`src/rtl/empacota_4pra8.sv`:
```
// Packs two consecutive 4-bit BCD digits into one 8-bit score byte.
// A valid/ready handshake is used on both the nibble input and the byte output.
module empacota_4pra8 #(
    parameter int ORDEM        = 0, // 0: first nibble -> [3:0]; 1: first nibble -> [7:4]
    parameter int VERIFICA_BCD = 1  // 1: nibble codes above 9 are consumed and dropped
) (
    input  logic       clk,
    input  logic       reset_n,
    input  logic       limpa,
    input  logic [3:0] nib_in,
    input  logic       nib_valid,
    output logic       nib_ready,
    output logic [7:0] byte_out,
    output logic       byte_valid,
    input  logic       byte_ready,
    output logic       erro_bcd
);

    localparam logic [1:0] ESPERA_1 = 2'd0;
    localparam logic [1:0] ESPERA_2 = 2'd1;
    localparam logic [1:0] CHEIO    = 2'd2;

    logic [1:0] state;
    logic [1:0] state_next;
    logic [3:0] primeiro;
    logic [3:0] primeiro_next;
    logic [7:0] byte_next;
    logic       valid_next;
    logic       erro_next;
    logic       nib_xfer;
    logic       byte_xfer;
    logic       invalido;
    logic [7:0] empacotado;

    // The ready signal depends on the state only, so the producer never sees byte_ready ripple through.
    assign nib_ready  = (state != CHEIO);
    assign nib_xfer   = nib_valid && nib_ready;
    assign byte_xfer  = byte_valid && byte_ready;
    assign invalido   = (VERIFICA_BCD != 0) && (nib_in > 4'd9);
    assign empacotado = (ORDEM != 0) ? {primeiro, nib_in} : {nib_in, primeiro};

    always_comb begin
        // NOTE: every output of this block gets a default first, so no path leaves one unassigned and infers a latch.
        state_next    = state;
        primeiro_next = primeiro;
        byte_next     = byte_out;
        valid_next    = byte_valid;
        erro_next     = 1'b0;

        if (limpa) begin
            // Clear wins over any transfer on the same edge; that transfer counts as not accepted.
            state_next    = ESPERA_1;
            primeiro_next = 4'h0;
            byte_next     = 8'h00;
            valid_next    = 1'b0;
        end else begin
            case (state)
                ESPERA_1: begin
                    if (nib_xfer) begin
                        if (invalido) begin
                            erro_next = 1'b1;
                        end else begin
                            primeiro_next = nib_in;
                            state_next    = ESPERA_2;
                        end
                    end
                end
                ESPERA_2: begin
                    if (nib_xfer) begin
                        if (invalido) begin
                            erro_next = 1'b1;
                        end else begin
                            byte_next  = empacotado;
                            valid_next = 1'b1;
                            state_next = CHEIO;
                        end
                    end
                end
                CHEIO: begin
                    // byte_out keeps its last value after the handoff until the next packing.
                    if (byte_xfer) begin
                        valid_next = 1'b0;
                        state_next = ESPERA_1;
                    end
                end
                default: begin
                    valid_next = 1'b0;
                    state_next = ESPERA_1;
                end
            endcase
        end
    end

    always_ff @(posedge clk or negedge reset_n) begin
        // NOTE: every state register has a reset value, because the output byte must read 0 straight out of reset.
        if (!reset_n) begin
            state      <= ESPERA_1;
            primeiro   <= 4'h0;
            byte_out   <= 8'h00;
            byte_valid <= 1'b0;
            erro_bcd   <= 1'b0;
        end else begin
            // NOTE: non-blocking assignments, so every register samples the pre-edge values of the others.
            state      <= state_next;
            primeiro   <= primeiro_next;
            byte_out   <= byte_next;
            byte_valid <= valid_next;
            erro_bcd   <= erro_next;
        end
    end

endmodule

```
`config.mk`:
```
export PLATFORM = asap7
export DESIGN_NAME = empacota_4pra8
export DESIGN_NICKNAME = d
export VERILOG_FILES = /design/src/rtl/empacota_4pra8.sv
export SDC_FILE = /design/constraint.sdc
export NUM_CORES = 1
export LEC_CHECK = 0
export BUFFER_PORTS_ARGS = -buffer_cell BUFx3_ASAP7_75t_R
export CORE_ASPECT_RATIO = 0.5
export CORE_MARGIN = 1
export CORE_UTILIZATION = 25
export CORNER = TC
export CTS_BUF_LIST = BUFx8_ASAP7_75t_R
export DETAILED_ROUTE_END_ITERATION = 12
export GPL_TIMING_DRIVEN = 0
export RECOVER_POWER = 50
export SYNTH_ARGS = -nofsm -noshare
export SYNTH_HDL_FRONTEND = slang
export SYNTH_SLANG_ARGS = --single-unit
export TNS_END_PERCENT = 10
```
`constraint.sdc`:
```
# times in ps, capacitances in fF
create_clock -name clk -period 200 [get_ports clk]
set_input_delay 30 -clock clk [delete_from_list [all_inputs] [get_ports clk]]
set_output_delay 30 -clock clk [all_outputs]
set_load 0.5 [all_outputs]
```
## Word-level counts from Yosys, hierarchy flattened

Index checks and enable logic that the tools add are counted.
Widths: inputs -> output; s select.

| cells by class | value |
|---|---|
| order comparisons | 1 |
| eq/ne operators | 10 |
| muxes and demuxes | 24 |
| reduce and logical (&&, ||, !) cells | 11 |

Operators with widths:

| cell | number |
|---|---|
| $mux 8 | 4 |
| $mux 4 | 4 |
| $ne 3x3->1 const B | 5 |
| $mux 2 | 6 |
| $mux 1 | 8 |
| $ne 2x2->1 const B | 3 |
| $pmux 2 s3 | 1 |
| $reduce_and 3->1 | 2 |
| $reduce_bool 2->1 | 3 |
| $reduce_and 5->1 | 1 |
| $gt 4x4->1 const B | 1 |
| $reduce_and 4->1 | 1 |
| $pmux 1 s3 | 1 |
| $eq 2x1->1 const B | 1 |
| $eq 2x2->1 const B | 1 |
| $logic_and 1x1->1 | 2 |
| $logic_not 2->1 | 1 |
| $reduce_or 2->1 | 1 |

| word-level totals | value |
|---|---|
| register bits after elaboration | 16 |
| input bits | 9 |
| word-level logic and storage cells | 51 |

## Logic depth before layout (Yosys ltp)

Gate-level depths: netlist of the first run.

| logic depth | value |
|---|---|
| word-level depth | 5 |
| mapped depth | 5 |
| mapped depth without buffers | 4 |

## Least setup slack after synthesis of the first run

Ideal clock, no wire load.

| timing | value |
|---|---|
| path type | reg-to-reg |
| from | reg state[0] |
| to | reg byte_out[1] |
| library setup time | 8.5 ps |
| arrival | 202.5 ps |
| setup slack | -11.0 ps |
| cell stages (with the launch flop) | 6 |
| buffers on the path | 1 |
| period minus slack after synthesis | 211.0 ps |
| cells stage by stage | DFFASRHQNx1 > INVx1 > AND4x2 > BUFx4f > NAND2x1 > OA211x2 |

| between the ends | value |
|---|---|
| longest elaborated chain between the ends | 4 |
| elaborated cells on any way between the ends | 6 |

RTL lines:

| what | RTL line | source |
|---|---|---|
| start, declared | 23 | `logic [1:0] state;` |
| start signal, assigned | 104 | `state <= state_next;` |
| $ne 2x2->1 | 36 | `assign nib_ready = (state != CHEIO);` |
| $logic_and 1x1->1 | 37 | `assign nib_xfer = nib_valid && nib_ready;` |
| $reduce_bool 2->1 (no line) | -- |  |
| $reduce_and 3->1 (no line) (*) | -- |  |
| end signal, assigned | 106 | `byte_out <= byte_next;` |
| end, declared | 13 | `output logic [7:0] byte_out,` |

Mark *: on every way between the ends. The rest lies on a longest branch, timed or not.
A chain may end at the register's enable or synchronous reset.

## Final worst setup path of the first run

Same ends and word-level chain as after synthesis.

==> results of run 1 <==
worst max-delay path by stage:
| stage | from | endpoint | slack (ps) | depth (start not counted) |
|---|---|---|---|---|
| 2_1_floorplan | state[0] | byte_out[1] | -8 | 5 |
| 3_3_place_gp | state[0] | byte_out[2] | -17 | 5 |
| 3_5_place_dp | state[0] | byte_out[2] | -18 | 5 |
| 4_1_cts | state[0] | byte_out[4] | -8 | 4 |
| 5_1_grt | state[0] | byte_out[0] | -12 | 5 |
| 6_report | state[0] | byte_out[1] | -9 | 5 |
power by group through the flow:
stage	registers (mW)	logic, mW	clock network [mW]
floorplan	0.0673	0.0202	0
global placement	0.0676	0.0331	0
detailed placement	0.0676	0.0333	0
CTS	0.0662	0.0360	0.0999
global route	0.0665	0.0388	0.102
finish	0.0663	0.0368	0.0982
cells by family after synthesis:
family / count (synthesis) / synth area share, %
flip-flops: 16 / 53.1
other: 1 / 0.383
AO/OA/AOI/OAI: 18 / 17.3
buffers and inverters: 17 / 7.65
AND/OR/NAND/NOR: 27 / 21.6
worst max-delay path, delay by kind of cell, from the launching register on:
family	cells	cell delay, ps
AO/OA/AOI/OAI	1	34
buffers and inverters	2	43
flip-flops	1	72
AND/OR/NAND/NOR	2	52
Yosys cell counts:
cell,count
DFFASRHQNx1,16
BUFx2,2
AND3x1,3
AND2x2,4
OA211x2,5
OR4x1,1
NOR2x1,7
INVx1,14
BUFx4f,1
AND4x2,2
AO21x1,4
TIEHIx1,1
AOI21x1,1
OR2x2,1
AND4x1,2
OAI21x1,1
OA21x2,6
AOI221x1,1
NAND2x1,5
OR3x1,2
state kept, by name (all words and copies together), names as in the netlist:
| register | cells |
|---|---|
| byte_out | 8 |
| primeiro | 4 |
| state | 2 |
| byte_valid | 1 |
| erro_bcd | 1 |
final cells by class:
cell class / count / area share (%)
Tie cell: 16 / 4.38
Multi-Input combinational cell: 45 / 28.2
Buffer: 3 / 1.92
Tap cell: 34 / 6.21
Clock buffer: 4 / 4.38
Inverter: 14 / 3.93
Sequential cell: 16 / 38.0
Timing Repair Buffer: 24 / 13.0
per-layer routing:
layer	share of wire (%)	vias up	GRT usage [%]
M1	-	328	-
M2	34	451	6.65
M3	51	47	7.87
M4	7.2	20	1.68
M5	6.8	0	1.46
M6	0	0	0
M7	0	-	0
what timing repair did:
action / CTS / global route
hold endpoints to repair: 16 / 0
gates resized for setup: 2 / 1
setup buffers: 3 / 1
endpoints found under the setup margin: 14 / 11
pin swaps: 2 / 1
hold buffers: 1 / 0
per-stage QoR:
stage / utilization, % / std cells / hold WS, ps / total power [mW] / TNS, ps
6_report: 36.6 / 156 / 3.78 / 0.201 / -48.6
5_1_grt: 36.6 / 156 / 4.05 / 0.207 / -70.2
4_1_cts: 36.4 / 155 / 2.24 / 0.202 / -40.7
3_5_place_dp: 33.9 / 147 / 33.9 / 0.101 / -106
3_3_place_gp: 33.9 / 147 / 33.6 / 0.101 / -88.8
2_1_floorplan: - / 94 / 8.84 / 0.0875 / -33.9
==> summary.txt, run 1 <==
Outcome
  • Status: finished, violations left
  • Failing checks: setup timing

Worst setup path
  • Max incr delay on CP: 72 ps
  • CP max stage cell: DFFASRHQNx1
  • Kind of start point of the critical path: flop
  • Endpoint class of the critical path: flop
  • Reg2Reg Depth: 5
  • Reg-to-Reg End: byte_out[1]
  • Worst path arrival time: 247 ps
  • Data required, critical path: 238 ps
  • Worst Path Max Fanout: 10
  • Critical path class: flop to flop
  • Cell breakdown of the critical path: INVx2, AND4x2, BUFx6f, NAND2x1, OA211x2
  • R2R Path Start: state[0]
  • R2r setup slk: -9 ps

Global routing
  • First-pass GRT wire length: 348 µm
  • Pin count of the biggest net entering global routing: 17
  • Vias in the first global route: 790
  • GRT overflow: 0
  • GRT Total Usage: 3.61%

Cells and area
  • Commonest cells after routing, fill and taps aside: BUFx3 (23), DFFASRHQNx1 (16), TIEHIx1 (16)
  • Most common cell after layout, fill and taps aside: BUFx3
  • Filler Cell Count: 209
  • Area growth syn-to-layout: 39.7%
  • Sequential cell area: 6.07 µm²
  • Post-route cell area: 16.0 µm²
  • Antenna diodes: 0
  • Area occupied by multi-input gates: 4.51 µm²
  • Nets: 132
  • Share of cells above drive strength 1: 41.8%

CTS
  • Clock Latency Late Sink: 43 ps
  • TritonCTS clock tree: done
  • Max Buffers Root-to-Sink: 2
  • Clock Sinks: 16
  • Cts bufs inserted: 3
  • Htree depth: 1
  • Clock root cell: BUFx8
  • Clock slew at reported path FFs: 13 ps

Timing
  • Final worst path period share: 105%
  • Worst relative slew slack: 76.8%
  • Max Slew Vio Count: 0
  • Max Freq: 4.78 GHz
  • Fin crit period: 209 ps
  • Clock Skews: 0.924 ps
  • Setup slack after layout: -9.04 ps
  • Final Hold Fails: 0
  • Worst Tran Pin Value: 74.3 ps
  • RSZ-0062 raised after global routing: yes
  • Setup-failing EPs final: 6

Place
  • Routability cong.: 0.482
  • Final HPWL from detailed placement: 160 µm
  • Pre-CTS WS: -17.9 ps
  • Placed Area: 14.8 µm²
  • IO Port Bufs: 19

Synth
  • Syn Inst Count: 79
  • Synth area leader: DFFASRHQNx1
  • Sequential share of the synthesized area: 53.1%
  • Post-synthesis register bit count: 16
  • Post-synth cell types: 20
  • Leading post-synthesis cells by cell area: DFFASRHQNx1 (53%), INVx1 (5.4%), NOR2x1 (5.4%), OA21x2 (5.4%), OA211x2 (5.1%)
  • Synthesized cell area: 11.4 µm²
  • Yosys warns: 1
  • Syn Area/Cell: 0.145 µm²
  • Share of the synthesized area in the top cell type: 53.1%

Route
  • WL final: 222 µm
  • DR WL/cell: 1.42 µm
  • Initial DRC count: 41
  • M4 wire len: 16 µm
  • DRT M2 WL: 76 µm
  • Vias/cell: 5.42
  • Pre-antenna DRT Iters: 3
  • DR DRC count: 0
  • Via count: 846
  • Post-DRT Antenna Nets: 0
  • M3 wire length: 114 µm

Power and ir drop
  • Logic gate share of total power: 18.3%
  • Cell Int Power: 149 µW
  • Psw: 52.5 µW
  • Clock network power share: 48.8%
  • Leak: 12.8 nW
  • Cell Pwr Density: 12,600 mW/mm²
  • Sw Ratio: 26.1%
  • Worst vdd ir: 3950 µV
  • Seq pwr share: 32.9%

Die
  • Die H: 6.78 µm
  • Die Wd: 11.6 µm
  • Core Area: 43.6 µm²
  • Site Rows: 17
  • I/O pin total: 20
  • DIE AREA: 78.4 µm²
  • Starting density of the core: 26.2%

Hold path
  • Hold WC Path Type: input port to flop
  • Worst Hold Launch: limpa
  • WHS Endpoint: byte_valid
  • Hold Path Stages: 2

Flow run
  • Max-Cap Viols: 0
No activity file was read; power rests on OpenSTA's default activity.
==> run 2: changes to the inputs <==
REMOVE_ABC_BUFFERS = 1   (was unset)
==> run 2 against run 1 <==
  * The run still ends with setup timing unresolved
  * Hold slack about the same
  * Via count up 0.35%
  * Register-to-register slack better by 3 ps
  * First-iteration DRC count down 4.9%
  * Clock-buffer cell count unchanged
  * Clock power about the same
  * Largest cell class unchanged
  * Highest routed layer unchanged
==> summary.txt, run 2 (synthesis gave the netlist of run 1 again) <==
Worst setup path
  • Data required, critical path: 239 ps (about the same)
  • Reg2Reg Depth: 4 (-1)
  • Worst Path Max Fanout: 3 (-7)
  • Critical path class: flop to flop
  • Critical path origin: state[0]
  • Reg-to-Reg End: byte_out[4]
  • Kind of start point of the critical path: flop
  • R2r setup slk: -6 ps (+3 ps)
  • Cell breakdown of the critical path: BUFx3, OR4x1, OR2x2, OA211x2
  • R2R Path Start: state[0]
  • Endpoint class of the critical path: flop
  • Worst Setup EP: byte_out[4]
  • Worst path arrival time: 245 ps (-3 ps)
  • Max incr delay on CP: 70 ps (-2 ps)
  • CP max stage cell: DFFASRHQNx1

Timing
  • Max Slew Vio Count: 0 (unchanged)
  • Setup slack after layout: -6.02 ps (+3.02 ps)
  • Fin crit period: 206 ps (-3.02 ps)
  • Max Freq: 4.85 GHz (+1.5%)
  • RSZ-0062 raised after global routing: yes
  • Final Hold Fails: 0 (unchanged)
  • Setup TNS: -41.1 ps (+7.48 ps)
  • Setup-failing EPs final: 9 (+3)
  • Worst Tran Pin Value: 95.3 ps (+21.1 ps)
  • Hold_ws: 3.82 ps (+0.0405 ps)
  • Final worst path period share: 103% (-1.5 points)
  • Clock Skews: 0.814 ps (-0.109 ps)
  • Worst relative slew slack: 70.2% (-6.6 points)

Hold path
  • Hold Path Stages: 2 (unchanged)
  • Worst Hold Launch: limpa
  • Hold WC Path Type: input port to flop

Route
  • WL final: 221 µm (-0.45%)
  • Vias/cell: 5.51 (+1.7%)
  • DR DRC count: 0 (unchanged)
  • Via count: 849 (+0.35%)
  • Pre-antenna DRT Iters: 2 (-1)
  • Post-DRT Antenna Nets: 0 (unchanged)
  • DR WL/cell: 1.44 µm (+0.84%)
  • Initial DRC count: 39 (-4.9%)

CTS
  • Htree depth: 1 (unchanged)
  • Cts bufs inserted: 3 (unchanged)
  • Clock Sinks: 16 (unchanged)
  • Clock slew at reported path FFs: 13 ps (about the same)
  • Clock root cell: BUFx8
  • Clock Latency Late Sink: 43 ps (about the same)
  • TritonCTS clock tree: done
  • Max Buffers Root-to-Sink: 2 (unchanged)

Power and ir drop
  • Psw: 54.1 µW (+3.2%)
  • Logic gate share of total power: 17.6% (-0.7 points)
  • Leak: 12.7 nW (-0.15%)
  • Power, Total: 202 µW (+0.39%)
  • Sw Ratio: 26.8% (+0.73 points)
  • Seq pwr share: 32.7% (-0.2 points)
  • Worst vdd ir: 4750 µV (+20%)
  • Cell Int Power: 148 µW (-0.60%)
  • Cell Pwr Density: 12,700 mW/mm² (+1.0%)
  • Clock network power share: 49.6% (+0.8 points)

Die
  • Site Rows: 17 (unchanged)
  • Core Area: 43.6 µm² (unchanged)
  • DIE AREA: 78.4 µm² (unchanged)
  • I/O pin total: 20 (unchanged)
  • Die Wd: 11.6 µm (unchanged)
  • Die H: 6.78 µm (unchanged)
  • Starting density of the core: 26.2% (unchanged)

Outcome
  • Status: finished, violations left
  • Failing checks: setup timing

Place
  • Placed Area: 14.5 µm² (-2.0%)
  • Pre-CTS WS: -26.0 ps (-8.01 ps)
  • Routability cong.: 0.499 (+3.6%)
  • Final HPWL from detailed placement: 155 µm (-3.3%)
  • IO Port Bufs: 19 (unchanged)

Global routing
  • Pin count of the biggest net entering global routing: 17 (unchanged)
  • Vias in the first global route: 821 (+3.9%)
  • GRT overflow: 0 (unchanged)
  • GRT Total Usage: 3.68% (+0.076 points)
  • First-pass GRT wire length: 358 µm (+2.9%)

Cells and area
  • Top Registers: byte_out (8), primeiro (4), state (2)
  • Filler Cell Count: 219 (+4.8%)
  • Max reg flops: 8 (unchanged)
  • Commonest cells after routing, fill and taps aside: BUFx3 (21), DFFASRHQNx1 (16), TIEHIx1 (16)
  • Area growth syn-to-layout: 38.8%
  • Most common cell after layout, fill and taps aside: BUFx3
  • Post-route cell area: 15.9 µm² (-0.64%)
  • Nets: 130 (-1.5%)
  • Largest Register: byte_out
  • Share of cells above drive strength 1: 42.5% (+0.70 points)
  • Antenna diodes: 0 (unchanged)

Flow run
  • Max-Cap Viols: 0 (unchanged)
[run 2: final cells by class]
| class | instances | area [µm²] | area share [%] |
|---|---|---|---|
| inverter | 14 | 0.642 | 4.04 |
| tap | 34 | 0.991 | 6.25 |
| sequential | 16 | 6.07 | 38.2 |
| multi-input combinational | 45 | 4.52 | 28.5 |
| clock buffer | 4 | 0.700 | 4.41 |
| timing repair buffer | 25 | 2.25 | 14.2 |
| tie | 16 | 0.700 | 4.41 |
[run 2: power groups by stage]
stage	Sequential [mW]	Combinational (mW)	Clock (mW)
6_report	0.0662	0.0356	0.100
5_1_grt	0.0663	0.0377	0.105
4_1_cts	0.0662	0.0358	0.101
3_5_place_dp	0.0676	0.0318	0
3_3_place_gp	0.0676	0.0316	0
2_1_floorplan	0.0673	0.0187	0
[run 2: metal layers]
metal / routed length [µm] / GRT usage, % / part of all wire, %
M6: 0 / 0 / 0
M5: 15 / 1.87 / 6.8
M3: 106 / 7.61 / 48
M4: 16 / 1.53 / 7.2
M2: 83 / 7.11 / 38
M7: 0 / 0 / 0
[run 2: worst min-delay path by stage]
stage                  endpoint
detailed placement  byte_out[4]
global placement    byte_out[6]
floorplan           byte_out[0]
CTS                 byte_out[4]
finish               byte_valid
global route         byte_valid
[run 2: stage by stage]
step,instances,utilization [%]
final,154,36.4
after global routing,154,36.4
after CTS,154,36.4
after detailed placement,144,33.2
after global placement,144,33.2
after floorplan,91,-
[run 2: critical path: cells and delay by family, from the launching register on]
family	cells	cell delay, ps
flip-flops	1	70
buffers and inverters	1	31
AO/OA/AOI/OAI	1	34
AND/OR/NAND/NOR	2	66
[run 2: timing repair]
item | CTS | global route
endpoints found under the hold margin | 16 | 0
hold buffers | 1 | 0
pin swaps | 3 | 2
setup buffers | 5 | 0
gates resized for setup | 4 | 1
endpoints found under the setup margin | 14 | 13
==> run 3: changes to the inputs <==
GPL_TIMING_DRIVEN = unset   (was 0)
==> run 3 against run 2 <==
  * The flow still finishes with violations (setup timing)
  * Fmax fell by 3.6%
  * Highest routed layer unchanged
  * Clock skew up 0.23 ps
  * Largest cell class unchanged
  * Clock-buffer cell count unchanged
  * Flip-flop and latch count is the same
  * Die area unchanged
  * Global-route usage down 0.13 points
  * Critical path type is now flop to output pin
==> summary.txt, run 3 (synthesis gave the netlist of run 1 again) <==
Timing
  • Final worst path period share: 107% (+3.9 points)
  • Max Slew Vio Count: 0 (unchanged)
  • Setup-failing EPs final: 10 (+1)
  • Setup slack after layout: -13.8 ps (-7.80 ps)
  • Worst relative slew slack: 70.0% (-0.16 points)
  • Final Hold Fails: 0 (unchanged)
  • Max Freq: 4.68 GHz (-3.6%)
  • Clock Skews: 1.05 ps (+0.231 ps)
  • Fin crit period: 214 ps (+7.80 ps)
  • Worst Tran Pin Value: 95.8 ps (+0.498 ps)
  • Setup TNS: -78.7 ps (-37.6 ps)
  • RSZ-0062 raised after global routing: yes

Cells and area
  • Antenna diodes: 0 (unchanged)
  • Largest Register: byte_out
  • Max reg flops: 8 (unchanged)
  • Area growth syn-to-layout: 43.2%
  • Commonest cells after routing, fill and taps aside: BUFx3 (27), DFFASRHQNx1 (16), TIEHIx1 (16)
  • Nets: 136 (+4.6%)
  • Most common cell after layout, fill and taps aside: BUFx3
  • Top Registers: byte_out (8), primeiro (4), state (2)
  • Area occupied by multi-input gates: 4.51 µm² (-0.32%)
  • Sequential cell area: 6.07 µm² (unchanged)
  • Filler Cell Count: 222 (+1.4%)
  • Share of cells above drive strength 1: 42.9% (+0.36 points)

Power and ir drop
  • Worst vdd ir: 4180 µV (-12%)
  • Cell Pwr Density: 12,500 mW/mm² (-2.0%)
  • Power, Total: 204 µW (+1.1%)
  • Leak: 13.7 nW (+7.4%)

Global routing
  • M3 capacity usage during global routing: 7.13% (-0.48 points)
  • Pin count of the biggest net entering global routing: 17 (unchanged)
  • Grt M2 use: 6.91% (-0.20 points)
  • GRT overflow: 0 (unchanged)
  • GRT Max-Usage Layer: M3
  • Routing usage on M4: 1.22% (-0.31 points)
  • GRT Total Usage: 3.55% (-0.13 points)
  • First-pass GRT wire length: 349 µm (-2.5%)
  • Vias in the first global route: 845 (+2.9%)

Worst setup path
  • Critical path depth: 4 (unchanged)
  • Crit-path leading delay family: flip-flops
  • Reg2Reg Depth: 5 (+1)
  • Endpoint class of the critical path: output pin
  • Critical path class: flop to output pin
  • Reg-to-Reg End: byte_out[0]
  • CP max stage cell: DFFASRHQNx1
  • Worst Path Max Fanout: 4 (+1)
  • WP buf/inv: 3 (+2)
  • R2r setup slk: -11 ps (-5 ps)
  • Data required, critical path: 170 ps (-69 ps)
  • Cell breakdown of the critical path: BUFx3, BUFx6f, NAND2x2, BUFx3
  • Worst path most repeated cell: BUFx3
  • R2R Path Start: state[0]
  • Worst Setup EP: nib_ready
  • Critical path origin: state[0]
  • Worst path arrival time: 184 ps (-61 ps)
  • Kind of start point of the critical path: flop
  • Max incr delay on CP: 68 ps (about the same)

Route
  • M3 wire length: 101 µm (-4.7%)
  • DR DRC count: 0 (unchanged)
  • Vias/cell: 5.44 (-1.3%)
  • Via count: 871 (+2.6%)
  • DR WL/cell: 1.36 µm (-5.1%)
  • DRT M2 WL: 87 µm (+4.8%)
  • Pre-antenna DRT Iters: 2 (unchanged)
  • M4 wire len: 10 µm (-38%)
  • Post-DRT Antenna Nets: 0 (unchanged)
  • WL final: 218 µm (-1.4%)
  • Initial DRC count: 25 (-36%)

Place
  • IO Port Bufs: 19 (unchanged)
  • Final HPWL from detailed placement: 169 µm (+9.0%)
  • Routability cong.: 0.520 (+4.2%)

Die
  • Site Rows: 17 (unchanged)
  • Die H: 6.78 µm (unchanged)
  • DIE AREA: 78.4 µm² (unchanged)
  • Die Wd: 11.6 µm (unchanged)
  • Starting density of the core: 26.2% (unchanged)
  • Core Area: 43.6 µm² (unchanged)
  • I/O pin total: 20 (unchanged)

CTS
  • TritonCTS clock tree: done
  • Clock slew at reported path FFs: 13 ps (about the same)
  • Clock Latency Late Sink: 44 ps (about the same)
  • Clock root cell: BUFx8
  • Clock Sinks: 16 (unchanged)
  • Max Buffers Root-to-Sink: 2 (unchanged)
  • Htree depth: 1 (unchanged)
  • Cts bufs inserted: 3 (unchanged)

Outcome
  • Failing checks: setup timing
  • Status: finished, violations left

Hold path
  • Hold WC Path Type: input port to flop
  • Hold Path Stages: 2 (unchanged)

Flow run
  • Max-Cap Viols: 0 (unchanged)
## run 3: routing by layer
layer  share of wire, %  vias up
M1                    -      336
M2                   40      477
M3                   46       36
M4                  4.6       22
M5                  8.3        0
M6                    0        0
M7                    0        -
## run 3: cell type report
| type | instances | area share (%) |
|---|---|---|
| inverters | 14 | 3.74 |
| multi-input cells | 45 | 27.5 |
| repair buffers | 31 | 17.1 |
| well taps | 34 | 6.06 |
| tie cells | 16 | 4.27 |
| flip-flops and latches | 16 | 37.0 |
| clock buffers | 4 | 4.27 |
## run 3: worst min path at each step
stage / endpoint / start / slack [ps]
final: byte_valid / limpa / 4
after global routing: byte_valid / limpa / 5
after CTS: byte_out[5] / reset_n / 2
after detailed placement: byte_out[5] / reset_n / 34
after global placement: byte_out[7] / reset_n / 34
after floorplan: byte_out[0] / reset_n / 9
## run 3: repair_timing
item | in CTS | in global routing
hold buffers | 1 | 0
gates resized for setup | 2 | 0
setup buffers | 1 | 1
setup endpoints to repair | 6 | 12
pin swaps | 1 | 2
endpoints found under the hold margin | 16 | 0
## run 3: metrics by stage
step           hold slack (ps)  setup slack, ps  cell area (µm²)  instances  utilization, %
4_1_cts                   2.07            -15.4             16.3        159            37.4
5_1_grt                   4.68            -17.8             16.4        160            37.5
3_5_place_dp              33.8            -9.00             15.3        153            35.1
3_3_place_gp              33.5            -5.94             15.3        153            35.1
2_1_floorplan             8.84            -11.5             11.8         91               -
6_report                  3.90            -13.8             16.4        160            37.5
## run 3: where the power goes
part	internal, mW	switching (mW)
combinational	0.0203	0.0189
clock	0.0676	0.0316
sequential	0.0630	0.00297
total	0.151	0.0535
